### src/rtl/water_level_grader_pkg.sv
// Shared encodings for the water-level grading path.
// The beeper and display stages decode the same grades.
package water_level_grader_pkg;

    localparam logic [2:0] GRADE_SAFE  = 3'd0;
    localparam logic [2:0] GRADE_FAULT = 3'd7;

    localparam int unsigned NumTh = 6;
    localparam int unsigned DefaultTh [NumTh] = '{400, 1000, 1600, 2200, 2800, 3400};

    typedef enum logic [0:0] {
        StTrack,
        StFault
    } fsm_e;

endpackage

### src/rtl/water_level_grader_if.sv
// Sample-in / grade-out bundle between the ADC front-end, the grader and its consumers.
interface water_level_grader_if #(
    parameter int unsigned DW = 12
);
    logic          sample_valid;
    logic [DW-1:0] sample;
    logic [2:0]    state;
    logic          beep_en;
    logic          level_changed;

    modport master (
        output sample_valid, sample,
        input  state, beep_en, level_changed
    );

    modport slave (
        input  sample_valid, sample,
        output state, beep_en, level_changed
    );
endinterface

### src/rtl/water_level_grader_level_quantizer.sv
// Combinational threshold bank: raw grade plus hysteresis-filtered effective grade.
module level_quantizer
    import water_level_grader_pkg::*;
#(
    parameter int unsigned DW   = 12,
    parameter int unsigned TH1  = DefaultTh[0],
    parameter int unsigned TH2  = DefaultTh[1],
    parameter int unsigned TH3  = DefaultTh[2],
    parameter int unsigned TH4  = DefaultTh[3],
    parameter int unsigned TH5  = DefaultTh[4],
    parameter int unsigned TH6  = DefaultTh[5],
    parameter int unsigned HYST = 16
) (
    input  logic [DW-1:0] sample_i,
    input  logic [2:0]    cur_i,
    output logic [2:0]    raw_o,
    output logic [2:0]    eff_o
);
    localparam int unsigned Th [NumTh] = '{TH1, TH2, TH3, TH4, TH5, TH6};

    logic [31:0] s_ext;
    logic        hold;

    assign s_ext = 32'(sample_i);

    always_comb begin
        raw_o = 3'd0;
        hold  = 1'b0;
        for (int k = 0; k < NumTh; k++) begin
            if (s_ext >= Th[k]) raw_o = raw_o + 3'd1;
        end
        // Dropping a grade needs the sample below THc - HYST, not merely below THc.
        if (cur_i >= 3'd1 && cur_i <= 3'd6) begin
            hold = s_ext >= (Th[cur_i - 3'd1] - HYST);
        end
        eff_o = (raw_o >= cur_i || !hold) ? raw_o : cur_i;
    end
endmodule

### src/rtl/water_level_grader.sv
// Debounced water-level grade with hysteresis and sensor-fault detection (grade 7).
module water_level_grader
    import water_level_grader_pkg::*;
#(
    parameter int unsigned DW         = 12,
    parameter int unsigned TH1        = DefaultTh[0],
    parameter int unsigned TH2        = DefaultTh[1],
    parameter int unsigned TH3        = DefaultTh[2],
    parameter int unsigned TH4        = DefaultTh[3],
    parameter int unsigned TH5        = DefaultTh[4],
    parameter int unsigned TH6        = DefaultTh[5],
    parameter int unsigned HYST       = 16,
    parameter int unsigned STABLE_CNT = 4,
    parameter int unsigned FAULT_CNT  = 8,
    parameter int unsigned TIMEOUT    = 1000000
) (
    input logic                clk,
    input logic                rst,
    water_level_grader_if.slave bus
);
    localparam int unsigned CntW = $clog2(STABLE_CNT + 1);
    localparam int unsigned SatW = $clog2(FAULT_CNT + 1);
    localparam int unsigned ToW  = $clog2(TIMEOUT + 1);

    fsm_e            fsm_q, fsm_d;
    logic [2:0]      state_q, state_d;
    logic [2:0]      cand_q, cand_d;
    logic            beep_q, beep_d;
    logic            lc_q, lc_d;
    logic [CntW-1:0] cnt_q, cnt_d;
    logic [SatW-1:0] sat_q, sat_d;
    logic [ToW-1:0]  to_q, to_d;

    logic [2:0] raw, eff;
    logic       is_sat, good, sat_hit, to_hit;

    level_quantizer #(
        .DW(DW), .TH1(TH1), .TH2(TH2), .TH3(TH3), .TH4(TH4), .TH5(TH5), .TH6(TH6), .HYST(HYST)
    ) u_quant (
        .sample_i (bus.sample),
        .cur_i    (state_q),
        .raw_o    (raw),
        .eff_o    (eff)
    );

    always_comb begin
        fsm_d   = fsm_q;
        state_d = state_q;
        cand_d  = cand_q;
        cnt_d   = cnt_q;
        sat_d   = sat_q;
        to_d    = to_q;

        is_sat = bus.sample_valid && (bus.sample == {DW{1'b1}});
        good   = bus.sample_valid && !is_sat;

        if (bus.sample_valid)            to_d = '0;
        else if (to_q != ToW'(TIMEOUT))  to_d = to_q + ToW'(1);

        if (is_sat) begin
            if (sat_q != SatW'(FAULT_CNT)) sat_d = sat_q + SatW'(1);
        end else if (bus.sample_valid) begin
            sat_d = '0;
        end

        to_hit  = !bus.sample_valid && (to_d == ToW'(TIMEOUT));
        sat_hit = is_sat && (sat_d == SatW'(FAULT_CNT));

        unique case (fsm_q)
            StTrack: begin
                if (sat_hit || to_hit) begin
                    fsm_d   = StFault;
                    state_d = GRADE_FAULT;
                    cnt_d   = '0;
                    cand_d  = GRADE_SAFE;
                end else if (good) begin
                    if (eff == state_q) begin
                        cnt_d = '0;
                    end else begin
                        if (eff != cand_q) begin
                            cand_d = eff;
                            cnt_d  = CntW'(1);
                        end else begin
                            cnt_d = cnt_q + CntW'(1);
                        end
                        if (cnt_d == CntW'(STABLE_CNT)) begin
                            state_d = cand_d;
                            cnt_d   = '0;
                        end
                    end
                end
            end
            StFault: begin
                // Recovery needs an unbroken run of clean samples; raw grade, no hysteresis.
                if (is_sat || to_hit) begin
                    cnt_d = '0;
                end else if (good) begin
                    cnt_d = cnt_q + CntW'(1);
                    if (cnt_d == CntW'(STABLE_CNT)) begin
                        fsm_d   = StTrack;
                        state_d = raw;
                        cnt_d   = '0;
                        cand_d  = GRADE_SAFE;
                        sat_d   = '0;
                        to_d    = '0;
                    end
                end
            end
            default: fsm_d = StTrack;
        endcase

        beep_d = (state_d != GRADE_SAFE);
        lc_d   = (state_d != state_q);
    end

    always_ff @(posedge clk) begin
        if (rst) begin
            fsm_q   <= StTrack;
            state_q <= GRADE_SAFE;
            cand_q  <= GRADE_SAFE;
            beep_q  <= 1'b0;
            lc_q    <= 1'b0;
            cnt_q   <= '0;
            sat_q   <= '0;
            to_q    <= '0;
        end else begin
            fsm_q   <= fsm_d;
            state_q <= state_d;
            cand_q  <= cand_d;
            beep_q  <= beep_d;
            lc_q    <= lc_d;
            cnt_q   <= cnt_d;
            sat_q   <= sat_d;
            to_q    <= to_d;
        end
    end

    assign bus.state         = state_q;
    assign bus.beep_en       = beep_q;
    assign bus.level_changed = lc_q;
endmodule

### src/flat_wrapper.sv
// flat-port wrapper written by rule: the top's interface ports become plain ports
module water_level_grader_flat import water_level_grader_pkg::*;
#(
    parameter int unsigned DW         = 12,
    parameter int unsigned TH1        = DefaultTh[0],
    parameter int unsigned TH2        = DefaultTh[1],
    parameter int unsigned TH3        = DefaultTh[2],
    parameter int unsigned TH4        = DefaultTh[3],
    parameter int unsigned TH5        = DefaultTh[4],
    parameter int unsigned TH6        = DefaultTh[5],
    parameter int unsigned HYST       = 16,
    parameter int unsigned STABLE_CNT = 4,
    parameter int unsigned FAULT_CNT  = 8,
    parameter int unsigned TIMEOUT    = 1000000
)
  (clk, rst, bus_sample_valid, bus_sample, bus_state, bus_beep_en, bus_level_changed);
  water_level_grader_if #(.DW(DW)) bus_i ();
  input logic clk;
  input logic rst;
  input wire logic [$bits(bus_i.sample_valid)-1:0] bus_sample_valid;
  input wire logic [$bits(bus_i.sample)-1:0] bus_sample;
  output wire logic [$bits(bus_i.state)-1:0] bus_state;
  output wire logic [$bits(bus_i.beep_en)-1:0] bus_beep_en;
  output wire logic [$bits(bus_i.level_changed)-1:0] bus_level_changed;
  assign bus_i.sample_valid = bus_sample_valid;
  assign bus_i.sample = bus_sample;
  assign bus_state = bus_i.state;
  assign bus_beep_en = bus_i.beep_en;
  assign bus_level_changed = bus_i.level_changed;
  water_level_grader #(.DW(DW), .TH1(TH1), .TH2(TH2), .TH3(TH3), .TH4(TH4), .TH5(TH5), .TH6(TH6), .HYST(HYST), .STABLE_CNT(STABLE_CNT), .FAULT_CNT(FAULT_CNT), .TIMEOUT(TIMEOUT)) u_core (.clk(clk), .rst(rst), .bus(bus_i));
endmodule
### config.mk
export PLATFORM = ihp-sg13g2
export DESIGN_NAME = water_level_grader_flat
export DESIGN_NICKNAME = d
export VERILOG_FILES = /design/src/rtl/water_level_grader_pkg.sv /design/src/rtl/water_level_grader_if.sv /design/src/rtl/water_level_grader_level_quantizer.sv /design/src/rtl/water_level_grader.sv /design/src/flat_wrapper.sv
export SDC_FILE = /design/constraint.sdc
export NUM_CORES = 1
export LEC_CHECK = 0
export ABC_AREA = 1
export BUFFER_PORTS_ARGS = -buffer_cell sg13g2_buf_2
export CAP_MARGIN = 30
export CORE_MARGIN = 20
export CORE_UTILIZATION = 30
export DETAILED_ROUTE_END_ITERATION = 12
export SYNTH_ARGS = -nofsm -noshare
export SYNTH_HDL_FRONTEND = slang
export SYNTH_HIERARCHICAL = 1
export SYNTH_SLANG_ARGS = --single-unit
### constraint.sdc
create_clock -name clk -period 6.7 [get_ports clk]
set_clock_uncertainty 0.2 [all_clocks]
set_input_delay 0.335 -clock clk [delete_from_list [all_inputs] [get_ports clk]]
set_output_delay 0.335 -clock clk [all_outputs]
set_load 0.005 [all_outputs]
=== After elaboration in Yosys (flattened, before gate mapping) ===
Memories as Yosys holds them, arrays and structs flattened.
Cells that the tools add are included.

* Bits in registers: 36
* Latch bits: 0
* Memory bits (writable): 0
* Memory bits (read-only): 256
* Input bits: 15
* Output and inout bits: 5
* Word-level logic and storage cells: 119
* Memories kept: 1

* Add/sub/neg operators: 10
* Multipliers: 0
* Divide/modulo/power cells: 0
* Magnitude comparators: 11
* Eq/ne operators: 16
* Shifts and indexed selects: 0
* Multiplexer cells: 57
* Bitwise gates (word level): 2
* Reduce and logical (&&, ||, !) cells: 14

{| class="wikitable"
|+ Memory list
! name !! depth !! bits a word !! read ports !! clocked after memory_dff !! wr ports !! line !! RTL
|-
| (no name shown) || 8 || 32 || 1 || 0 || 0 || water_level_grader_level_quantizer.sv:34 || <nowiki>hold = s_ext >= (Th[cur_i - 3'd1] - HYST);</nowiki>
|}

{| class="wikitable"
|+ Operator list
! cell !! count
|-
| $mux 20 || 6
|-
| $mux 3 || 32
|-
| $mux 32 || 2
|-
| $ge 12x12->1 const B || 3
|-
| $ge 12x32->1 || 1
|-
| $sub 32x5->32 const B || 1
|-
| $mux 4 || 7
|-
| $add 20x1->20 const B || 1
|-
| $eq 20x20->1 const B || 1
|-
| $ne 20x20->1 const B || 1
|-
| $add 3x1->3 const B || 6
|-
| $pmux 3 s2 || 3
|-
| $eq 12x12->1 const B || 1
|-
| $ge 12x10->1 const B || 1
|-
| $ge 12x11->1 const B || 1
|-
| $ge 12x9->1 const B || 1
|-
| $eq 3x3->1 const B || 2
|-
| $mux 1 || 6
|-
| $ne 2x2->1 const B || 3
|-
| $ne 3x3->1 || 2
|-
| $logic_and 1x1->1 || 5
|-
| $reduce_and 5->1 || 1
|-
| $add 4x1->4 const B || 1
|-
| $eq 4x4->1 const B || 1
|-
| 17 further kinds || 21
|}

=== Longest topological paths before layout ===
Gate-level depths: netlist of run 1.

* Depth after elaboration: 28
* Gate-level depth with buffers: 30
* Depth with buffers taken out: 29

=== Modules after synthesis ===
The synthesis of run 1 kept the hierarchy.

{| class="wikitable"
|+ By module, submodules not included
! module !! instances !! cells each !! area each (um^2) !! sequential area each (um^2)
|-
| water_level_grader || 1 || 301 || 3984.4 || 1763.6
|-
| level_quantizer || 1 || 107 || 952.5 || 0.0
|}

=== Least setup slack after synthesis of run 1 ===
OpenSTA, ideal clock, no wires.

* Path type: register to register
* From: register u_core.state_q[1], in the netlist u_core/bus.state[1]
* To: register u_core.lc_q, in the netlist u_core/bus.level_changed
* Setup time: 0.118 ns
* Arrival time: 2.071 ns
* Data required time: 6.382 ns
* Path slack: 4.311 ns
* Stages on the path, launching flop included: 27
* Path buffers: 1
* Clock period less this slack: 2.389 ns
* Cells stage by stage: dfrbpq_1 -> buf_16 -> inv_4 -> a21oi_1 -> inv_1 -> nand2_1 -> nor2b_1 -> o21ai_1 -> nor3_1 -> nand2_2 -> nand2_2 -> nand2_2 -> nand2_1 -> nand2_1 -> xnor2_1 -> nor2b_1 -> nand2_1 -> inv_1 -> nand2_1 -> nor2_1 -> a21oi_1 -> o21ai_1 -> nand2_1 -> nand2_2 -> xnor2_1 -> nor2b_2 -> nor2b_1

* Word-level cells in the longest chain between the ends: 24
* Elaborated cells between the ends (all ways): 34
* Classes of those cells: add/sub: 2; order compare: 5; eq/ne: 4; mux: 18; bitwise: 1; reduce/logical: 3; memory: 1

{| class="wikitable"
|+ Ends and longest elaborated chain
! what !! line !! RTL
|-
| start, declared || water_level_grader.sv:26 || <nowiki>logic [2:0] state_q, state_d;</nowiki>
|-
| start signal, assigned || water_level_grader.sv:128 || <nowiki>state_q <= state_d;</nowiki>
|-
| $sub 3x1->3 || water_level_grader_level_quantizer.sv:34 ||
|-
| $not 3->4 (not written as such) || water_level_grader_level_quantizer.sv:34 ||
|-
| $mem_v2 8x32 / $ge 4x4->1 (equally long branches) || n/a ||
|-
| $mux 32 (not written as such) (2 in a row) || water_level_grader_level_quantizer.sv:34 ||
|-
| $sub 32x5->32 || water_level_grader_level_quantizer.sv:34 ||
|-
| $ge 12x32->1 || water_level_grader_level_quantizer.sv:34 ||
|-
| $mux 1 || water_level_grader_level_quantizer.sv:33 || <nowiki>if (cur_i >= 3'd1 && cur_i <= 3'd6) begin</nowiki>
|-
| $logic_not 1->1 || water_level_grader_level_quantizer.sv:36 || <nowiki>eff_o = (raw_o >= cur_i || !hold) ? raw_o : cur_i;</nowiki>
|-
| [... 2 more ...] || n/a ||
|-
| via u_core.eff[1] || water_level_grader.sv:34 || <nowiki>logic [2:0] raw, eff;</nowiki>
|-
| [... 5 more ...] || n/a ||
|-
| $mux 3 || water_level_grader.sv:69 || <nowiki>unique case (fsm_q)</nowiki>
|-
| $eq 3x3->1 || water_level_grader.sv:86 || <nowiki>if (cnt_d == CntW'(STABLE_CNT)) begin</nowiki>
|-
| $mux 3 || water_level_grader.sv:86 ||
|-
| $mux 3 (*) || water_level_grader.sv:77 || <nowiki>if (eff == state_q) begin</nowiki>
|-
| $mux 3 (*) || water_level_grader.sv:76 || <nowiki>end else if (good) begin</nowiki>
|-
| $mux 3 (*) || water_level_grader.sv:71 || <nowiki>if (sat_hit || to_hit) begin</nowiki>
|-
| $pmux 3 s2 (*) || water_level_grader.sv:69 ||
|-
| $ne 3x3->1 (*) || water_level_grader.sv:113 || <nowiki>lc_d = (state_d != state_q);</nowiki>
|-
| end signal, assigned || water_level_grader.sv:131 || <nowiki>lc_q <= lc_d;</nowiki>
|-
| end, declared || water_level_grader.sv:29 || <nowiki>logic lc_q, lc_d;</nowiki>
|}

Mark *: on every way through the listed nets, which the timed path passes. The rest lies on a longest branch. The select of a mux whose other input is x is not followed.
A chain may end at the register's enable or synchronous reset.

=== Worst setup path in the final report of run 1 ===
Ends and elaborated chain as after synthesis.

==> results of run 1 <==
==> cell usage in the layout (no fill, tap or decap), drive strengths merged <==
cell,n
a21oi,30
o21ai,16
nand2,96
buf,36
nand3,25
a21o,3
inv,58
a22oi,2
nor2b,10
nor2,67
and3,1
xor2,2
and2,10
nand3b,2
nand2b,2
nor4,1
nor3,22
xnor2,9
dfrbpq,36
nand4,11
tiehi,36
a221oi,2
==> worst max path at each step <==
stage,from,end,slack [ns],cells past startpoint
floorplan,u_core/bus.state[1],u_core/bus.level_changed,4.31,26
detailed placement,u_core/bus.state[1],u_core/bus.level_changed,3.88,27
finish,u_core/bus.state[1],u_core/bus.level_changed,3.86,26
global route,u_core/bus.state[1],u_core/bus.level_changed,3.52,27
CTS,u_core/bus.state[1],u_core/bus.level_changed,3.87,27
global placement,u_core/bus.state[1],u_core/bus.level_changed,3.94,26
==> synth_stat cells <==
master	instances
inv_2	4
o21ai_1	16
nor4_1	1
a21oi_2	2
tiehi	1
nor2_2	2
buf_2	1
buf_1	4
nand2b_2	1
and3_1	1
a21o_1	3
inv_4	1
dfrbpq_1	36
nand3b_1	2
nand4_1	11
a21oi_1	28
inv_1	49
a22oi_1	2
nand2b_1	1
a221oi_1	2
nor2b_2	2
nand2_2	20
and2_1	10
xor2_1	2
xnor2_1	9
nor3_1	18
nor3_2	4
buf_16	1
nor2b_1	8
nand2_1	76
nor2_1	65
nand3_1	25
==> registers in the layout, indices dropped and copies added, names as in the netlist <==
| name | count |
|---|---|
| u_core/bus.state | 3 |
| u_core/bus.level_changed | 1 |
| u_core/fsm_q | 1 |
| u_core/to_q | 20 |
| u_core/bus.beep_en | 1 |
| u_core/cand_q | 3 |
| u_core/sat_q | 4 |
| u_core/cnt_q | 3 |
==> through the flow <==
stage | hold slack (ns) | utilization (%) | power (W) | std cells
after floorplan | 0.0549 | - | 0.000330 | 443
after global placement | 0.0698 | 33.5 | 0.000343 | 464
after detailed placement | 0.0718 | 33.5 | 0.000344 | 464
after CTS | 0.0833 | 34.5 | 0.000449 | 477
after global routing | 0.0864 | 34.5 | 0.000463 | 477
final | 0.0828 | 34.5 | 0.000444 | 477
==> power breakdown <==
part	switching (W)	internal [W]	total, W
Sequential	0.00000208	0.000295	0.000297
Combinational	0.0000281	0.0000156	0.0000437
Clock	0.0000519	0.0000510	0.000103
==> layer usage <==
metal | GRT usage [%] | vias up
Metal1 | - | 1445
Metal2 | 11.4 | 1179
Metal3 | 6.62 | 49
Metal4 | 0 | 0
Metal5 | 0 | -
==> cells by family (layout without fill, tap and decap cells) <==
kind of cell / Yosys count / after routing / share of synthesized area, %
DFF: 36 / 36 / 35.7
AOI/OAI and AO/OA: 53 / 53 / 10.5
and+or+nand+nor: 247 / 247 / 42.5
xor gates and xnor gates: 11 / 11 / 3.23
buffers and inverters: 60 / 94 / 7.90
other: 1 / 36 / 0.147
==> worst max-delay path, stage by stage (launching register included) <==
cell and delay (ns):
dfrbpq_1 0.26, buf_1 0.22, inv_4 0.07, a21oi_1 0.08, inv_1 0.06, nand2_1 0.05
nor2b_1 0.10, o21ai_1 0.05, nor3_1 0.11, nand2_2 0.08, nand2_2 0.06, nand2_2 0.06
nand2_1 0.04, nand2_1 0.15, xnor2_1 0.10, nor2b_1 0.11, nand2_1 0.06, inv_1 0.07
nand2_1 0.08, nor2_1 0.16, a21oi_1 0.10, o21ai_1 0.05, nand2_1 0.13, nand2_2 0.06
xnor2_1 0.09, nor2b_2 0.12, nor2b_1 0.03
==> layout make-up <==
class / count / area share (%)
inverters: 54 / 5.58
flip-flops and latches: 36 / 32.1
clock buffers: 9 / 2.38
multi-input cells: 311 / 50.6
repair buffers: 27 / 4.20
clock inverters: 4 / 0.397
tie cells: 36 / 4.76
==> metrics.yaml, run 1 <==
status:
  status: "finished clean"
clocking:
  cts_tree: "done"
  clkLatencyLatePin_ns: 0.22
  clock-sinks: 36
  numCtsBuffers: 9
  cts_max_level: 3
  postCtsHoldBufs: 0
  post_cts.repair.setup_buffers: 0
  clkTransAtPathRegs_ns: 0.04
  cts_resized: 0
  root_buffer: "buf_4"
  clockBufferDepth: 2
place:
  place_area_um2: 5340
  place_congestion: 0.476
  hpwl_mm: 7.02
  dpl_worst_slack_ns: 3.88
  port_buffers: 19
drt:
  top_layer_used: "Metal4"
  avgRoutedWirePerCell_um: 18.5
  wl_metal4_um: 223
  drcViolationCount: 0
  first_iter_violations: 94
  route.metal3.wl_mm: 3.71
  routed_wl_mm: 8.83
  viasPerCell: 5.60
  vias: 2673
  drt_pre_antenna_iters: 4
  metal2_length_mm: 4.89
  ant_nets: 0
layout:
  final_area_um2: 5490
  multi_input_area_um2: 2780
  drive_gt1_share_pct: 13.4
  num_antenna_cells: 0
  nets: 490
  area_growth_pct: 11.2
  regArea_um2: 1760
  nFillCells: 1112
timing:
  hold_viol: 0
  period_minus_slack_ns: 2.84
  fmax_ghz: 0.352
  final.setup.tns_ns: 0
  rsz0062_at_grt: "no"
  setup_slack_ns: 3.86
  post-route-period-util_pct: 42.4
  tightestPinTransition_ns: 0.232
  drv_fanout: 0
  setup_viol: 0
  finalMaxSlewViolations: 0
  max_slew_margin_pct: 90.7
logic_synthesis:
  synth_area_um2: 4940
  yosysWarnings: 5
  synth_top_area_share_pct: 35.7
  synth_largest_area_cell: "dfrbpq_1"
  synth_cell_types: 32
  ys_ff_latch: 36
  ys_top_cells_by_area: "dfrbpq_1 (36%), nand2_1 (11%), nor2_1 (9.6%), inv_1 (5.4%), a21oi_1 (5.1%)"
  ys_seq_area_share_pct: 35.7
  syn_inst: 408
  synth.avg_cell_area_um2: 12.1
worst_setup_path:
  timing.rr.end: "u_core/bus.level_changed"
  reg2reg_from: "u_core/bus.state[1]"
  r2r_slack_ns: 3.86
  crit_path_max_fanout: 7
  critical_path_class: "flop to flop"
  worstSetupEndpointType: "flop"
  reg2reg_depth: 26
  start_kind: "flop"
  worstPathArrival_ns: 2.75
  crit_required_ns: 6.62
floorplan:
  die_w_um: 168
  fp.dieH_um: 168
  pin_count: 20
  initial_core_util_pct: 31.0
  core_um2: 15900
  tapCellCount: 0
  placementRows: 33
  dieArea_um2: 28300
worst_hold_path:
  hold_path.startpoint: "u_core/cnt_q[2]"
  min_path_cells: 2
  hold_path_class: "flop to flop"
  hold_path_end: "u_core/cnt_q[2]"
flow_run:
  cap_violations: 0
global_route:
  grt_pass1_wl_mm: 14.7
  grt_pass1_vias: 2643
  grt-ovfl-total: 0
  grt_max_degree: 9
  grt_use_total_pct: 4.37
  grt_antenna_before_repair: 0
power_and_ir_drop:
  p_leak_nw: 656
  ir_worst_vdd_mv: 1.18
  powerDensity_nw_per_um2: 80.9
Note: power is estimated with default switching activity, not from simulation.
==> run 2, diff against run 1 <==
==> constraint.sdc (replaced) <==
create_clock -name clk -period 2.4 [get_ports clk]
set_clock_uncertainty 0.2 [all_clocks]
set_input_delay 0.12 -clock clk [delete_from_list [all_inputs] [get_ports clk]]
set_output_delay 0.12 -clock clk [all_outputs]
set_load 0.005 [all_outputs]
==> run 2 against run 1 <==
Net effect:
- combinational power rose to 3.2 times the previous value
- highest routed layer unchanged
- sequential share of layout area down 2.2 points
- sequential cell count is the same
- sequential power grew to 2.8 times the previous value
- critical endpoint is now u_core/cand_q[1]
- final cell count up 7.8%
==> metrics.yaml, run 2 (synthesis gave the netlist of run 1 again) <==
status:
  status: "finished clean"
worst_setup_path:
  crit_path_max_fanout: 7
  path_delay_family: "simple AND/OR/NAND/NOR gates"
  crit_chain: "nand3_1 > nor3_2 > nand4_1 > nor3_2 > nand4_1 > nor3_2 > nand2_2 > nand2_2 > nand3_1 > nor2_2 > nand2_2 > nand2_2 > nand2_2 > buf_1 > and2_2 > nand2_1 > a21oi_2"
  worstSetupEndpointType: "flop"
  worstPathArrival_ns: 2.23
  cp_num_buf_inv: 1
  timing.rr.end: "u_core/cand_q[1]"
  slowest_stage: "dfrbpq_2"
  reg2reg_from: "u_core/to_q[0]"
  cpPeakStageDelay_ns: 0.20
  critical_path_class: "flop to flop"
  r2r_slack_ns: 0.07
  cpMostUsedCell: "nand2_2"
  start_kind: "flop"
  crit_required_ns: 2.30
  reg2reg_depth: 17
place:
  port_buffers: 19
  hpwl_mm: 7.08
  dpl_worst_slack_ns: -0.0205
  place_congestion: 0.475
  dp_cells: 478
timing:
  fmax_ghz: 0.429
  setup_slack_ns: 0.0708
  hold_viol: 0
  max_slew_margin_pct: 90.1
  post-route-period-util_pct: 97.1
  setup_viol: 0
  rsz0062_at_grt: "yes"
  period_minus_slack_ns: 2.33
  tightestPinTransition_ns: 0.247
  drv_fanout: 0
  finalMaxSlewViolations: 0
clocking:
  numCtsBuffers: 9
  clock-sinks: 36
  clkLatencyLatePin_ns: 0.23
  clockBufferDepth: 2
  cts_max_level: 3
  clkTransAtPathRegs_ns: 0.04
  cts_tree: "done"
  root_buffer: "buf_4"
floorplan:
  tapCellCount: 0
  core_um2: 15900
  fp.dieH_um: 168
  dieArea_um2: 28300
  die_w_um: 168
  pin_count: 20
  initial_core_util_pct: 31.0
  placementRows: 33
power_and_ir_drop:
  ir_worst_vdd_mv: 2.30
  powerDensity_nw_per_um2: 212
  power.switching_w: 0.000237
  p_sw_share_pct: 18.8
  power_frac_comb_pct: 11.0
  seqPwrFrac_pct: 66.1
  p_int_w: 0.00102
  p_leak_nw: 636
  power_frac_clock_pct: 22.9
layout:
  nFillCells: 1074
  largest-register: "u_core/to_q"
  top_regs: "u_core/to_q (20), u_core/sat_q (4)"
  final_cell_mix: "nand2_1 (66), nor2_1 (63), inv_1 (51)"
  largest_register_ffs: 20
  postLayoutCoreUtil_pct: 37.2
  fin_cells: 514
  layout_commonest_cell: "nand2_1"
  num_antenna_cells: 0
  drive_gt1_share_pct: 19.1
  nets: 527
  area_growth_pct: 20.0
drt:
  drcViolationCount: 0
  first_iter_violations: 120
  avgRoutedWirePerCell_um: 17.8
  route.metal3.wl_mm: 3.76
  wl_metal4_um: 221
  ant_nets: 0
  metal2_length_mm: 5.19
  drt_pre_antenna_iters: 5
  vias: 2749
  routed_wl_mm: 9.17
  viasPerCell: 5.35
global_route:
  grt_max_degree: 9
  grt_antenna_before_repair: 0
  grt-ovfl-total: 0
  grt_use_total_pct: 4.38
  grt_pass1_wl_mm: 14.8
  grt_pass1_vias: 2653
worst_hold_path:
  hold_path_end: "u_core/to_q[3]"
  hold_path.startpoint: "bus_sample_valid"
  hold_path_class: "input port to flop"
  min_path_cells: 4
flow_run:
  cap_violations: 0
==> run 2: repair_timing <==
| item | CTS | global route |
|---|---|---|
| resized for setup | 3 | 30 |
| endpoints found under the hold margin | 10 | 0 |
| cloned | 0 | 0 |
| pin swaps | 1 | 21 |
| setup buffers | 2 | 16 |
| hold buffers | 5 | 0 |
| setup endpoints to repair | 1 | 11 |
==> run 2: power groups by stage <==
stage / clock, W / sequential [W] / combinational (W)
CTS: 0.000300 / 0.000830 / 0.000129
floorplan: 0 / 0.000839 / 0.0000831
finish: 0.000288 / 0.000831 / 0.000138
global route: 0.000320 / 0.000831 / 0.000155
detailed placement: 0 / 0.000840 / 0.000124
global placement: 0 / 0.000840 / 0.000123
==> run 2: cell type report <==
type | count | area [um^2] | share of cell area (%)
clock inverters | 4 | 21.8 | 0.367
multi-input cells | 311 | 2880 | 48.5
repair buffers | 64 | 552 | 9.31
inverters | 54 | 310 | 5.24
tie cells | 36 | 261 | 4.41
flip-flops and latches | 36 | 1770 | 29.9
clock buffers | 9 | 131 | 2.20
==> run 2: worst reg2reg max path, stage delays in order, from the launching register on <==
cell and delay, ns:
dfrbpq_2 0.20, nand3_1 0.11, nor3_2 0.13, nand4_1 0.18
nor3_2 0.14, nand4_1 0.17, nor3_2 0.20, nand2_2 0.11
nand2_2 0.04, nand3_1 0.12, nor2_2 0.09, nand2_2 0.07
nand2_2 0.05, nand2_2 0.12, buf_1 0.10, and2_2 0.10
nand2_1 0.05, a21oi_2 0.05
==> run 2: per-stage QoR <==
step / total power (W) / TNS (ns) / hold WS (ns) / cell area, um^2
global route: 0.00131 / -0.719 / 0.0221 / 5930
finish: 0.00126 / 0 / 0.0221 / 5930
detailed placement: 0.000964 / -0.0205 / 0.0712 / 5440
floorplan: 0.000922 / 0 / 0.0549 / 5190
global placement: 0.000963 / -0.00150 / 0.0662 / 5440
CTS: 0.00126 / 0 / 0.00986 / 5700
==> run 2: how the worst max path moves through the flow <==
stage	startpoint	end	slack [ns]	cells past startpoint
after CTS	u_core/bus.state[1]	u_core/bus.level_changed	0.02	25
after global routing	u_core/bus.state[1]	u_core/bus.level_changed	-0.12	26
after floorplan	u_core/bus.state[1]	u_core/bus.level_changed	0.01	26
final	u_core/to_q[0]	u_core/cand_q[1]	0.07	17
after detailed placement	u_core/bus.state[1]	u_core/bus.level_changed	-0.02	25
after global placement	u_core/bus.state[1]	u_core/bus.level_changed	-0.002	26
==> run 2: routing by layer <==
metal,vias up,share of wire (%),GRT usage (%)
Metal1,1512,-,-
Metal4,0,2.4,0
Metal2,1183,57,11.5
Metal5,-,0,0
Metal3,54,41,6.65
==> run 3, diff against run 2 <==
--- a/config.mk
+++ b/config.mk
@@ -8,9 +8,12 @@
 export ABC_AREA = 1
 export BUFFER_PORTS_ARGS = -buffer_cell sg13g2_buf_2
 export CAP_MARGIN = 30
+export CELL_PAD_IN_SITES_DETAIL_PLACEMENT = 1
+export CELL_PAD_IN_SITES_GLOBAL_PLACEMENT = 2
 export CORE_MARGIN = 20
 export CORE_UTILIZATION = 30
 export DETAILED_ROUTE_END_ITERATION = 12
+export PLACE_DENSITY = 0.74
 export SYNTH_ARGS = -nofsm -noshare
 export SYNTH_HDL_FRONTEND = slang
 export SYNTH_HIERARCHICAL = 1
==> run 3 against run 2 <==
Net effect:
- non-clock buffer count up 19
- critical path type is now input port to flop
- die area unchanged
- routed wire length up 20%
- hold slack better by 0.064 ns
- register-to-register slack about the same
- critical endpoint is now u_core/bus.level_changed
==> metrics.yaml, run 3 (synthesis gave the netlist of run 1 again) <==
status:
  status: "finished clean"
global_route:
  grt-ovfl-total: 0
  grt_pass1_vias: 2901
  grt_antenna_before_repair: 0
  grt_max_degree: 9
  grt_pass1_wl_mm: 17.9
  grt_use_total_pct: 5.44
power_and_ir_drop:
  p_leak_nw: 580
  powerDensity_nw_per_um2: 210
  ir_worst_vdd_mv: 6.33
clocking:
  cts_tree: "done"
  clockBufferDepth: 2
  cts_max_level: 3
  numCtsBuffers: 9
  root_buffer: "buf_4"
  clkTransAtPathRegs_ns: 0.04
  clkLatencyLatePin_ns: 0.23
  clock-sinks: 36
floorplan:
  tapCellCount: 0
  pin_count: 20
  die_w_um: 168
  fp.dieH_um: 168
  placementRows: 33
  initial_core_util_pct: 31.0
  dieArea_um2: 28300
  core_um2: 15900
layout:
  layout_commonest_cell: "nor2_1"
  area_growth_pct: 23.2
  num_antenna_cells: 0
  nets: 546
  top_regs: "u_core/to_q (20), u_core/sat_q (4)"
  final_cell_mix: "nor2_1 (62), nand2_1 (58), buf_1 (55)"
  drive_gt1_share_pct: 19.7
  largest-register: "u_core/to_q"
  largest_register_ffs: 20
  postLayoutCoreUtil_pct: 38.2
  nFillCells: 1251
drt:
  drcViolationCount: 0
  vias: 2811
  routed_wl_mm: 11.0
  ant_nets: 0
  viasPerCell: 5.27
  first_iter_violations: 108
  avgRoutedWirePerCell_um: 20.6
  drt_pre_antenna_iters: 4
timing:
  drv_fanout: 0
  fmax_ghz: 0.425
  setup_slack_ns: 0.0491
  period_minus_slack_ns: 2.35
  rsz0062_at_grt: "yes"
  max_slew_margin_pct: 90.1
  finalMaxSlewViolations: 0
  tightestPinTransition_ns: 0.248
  hold_viol: 0
  setup_viol: 0
  final.setup.tns_ns: 0
  post-route-period-util_pct: 98.0
worst_setup_path:
  crit_required_ns: 2.32
  worstSetupEndpointType: "flop"
  worstPathArrival_ns: 2.27
  crit_path_max_fanout: 8
  critical_path_class: "input port to flop"
  start_kind: "input port"
place:
  place_congestion: 0.473
  hpwl_mm: 8.62
  dpl_worst_slack_ns: -0.103
  port_buffers: 19
worst_hold_path:
  hold_path_class: "flop to flop"
flow_run:
  cap_violations: 0
==> run 3: metal layers <==
metal,wire length (um),track usage [%],part of all wire [%]
Metal4,125,0,1.1
Metal2,6620,14.9,60
Metal3,4220,7.71,38
Metal5,0,0,0
==> run 3: worst max-delay path, stage by stage <==
cell           delay [ns]
dlygate4sd3_1        0.36
buf_2                0.13
inv_1                0.13
nand3_1              0.10
nor2_1               0.08
nand2_1              0.06
nor2_1               0.06
nand2_1              0.05
nor2_1               0.07
nand2_1              0.07
nor3_1               0.10
nand2_1              0.06
nor2_1               0.06
nand2_1              0.06
nor2_1               0.06
nand2_1              0.07
nor2_2               0.07
nand2_2              0.06
nand2_2              0.06
nand2_2              0.14
nand2_2              0.06
xnor2_1              0.09
nor2b_2              0.12
nor2b_1              0.03
==> run 3: through the flow <==
step	area (um^2)	total power, W	instances	hold WS, ns
2_1_floorplan	5190	0.000922	443	0.0549
3_3_place_gp	5560	0.000973	494	0.0674
3_5_place_dp	5560	0.000976	494	0.0773
4_1_cts	5830	0.00128	514	0.0907
5_1_grt	6080	0.00134	533	0.113
6_report	6080	0.00128	533	0.0866
==> run 3: layout make-up <==
type	instances	area, um^2	area share [%]
clock inverters	4	21.8	0.358
clock buffers	9	131	2.15
flip-flops and latches	36	1770	29.2
multi-input cells	311	2900	47.6
tie cells	36	261	4.30
repair buffers	83	689	11.3
inverters	54	308	5.07
==> run 3: power breakdown <==
group	internal [W]	switching [W]	total, W
clock	0.000142	0.000151	0.000294
sequential	0.000825	0.00000700	0.000832
combinational	0.0000597	0.0000929	0.000153
==> run 3: final timing paths <==
| kind | startpoint | depth (start not counted) | end | slack, ns |
|---|---|---|---|---|
| worst max-delay path | bus_sample_valid | 24 | u_core/bus.level_changed | 0.05 |
| worst min register to register | u_core/cnt_q[2] | 2 | u_core/cnt_q[2] | 0.09 |
| worst min-delay path | u_core/cnt_q[2] | 2 | u_core/cnt_q[2] | 0.09 |
| worst max register to register | u_core/to_q[1] | 18 | u_core/bus.level_changed | 0.06 |
==> run 3: repair_timing <==
item / 4_1_cts / 5_1_grt
setup buffers: 2 / 20
pin swaps: 0 / 19
hold endpoints to repair: 9 / 0
endpoints found under the setup margin: 3 / 11
resized for setup: 6 / 32
hold buffers: 5 / 0
cloned: 0 / 0
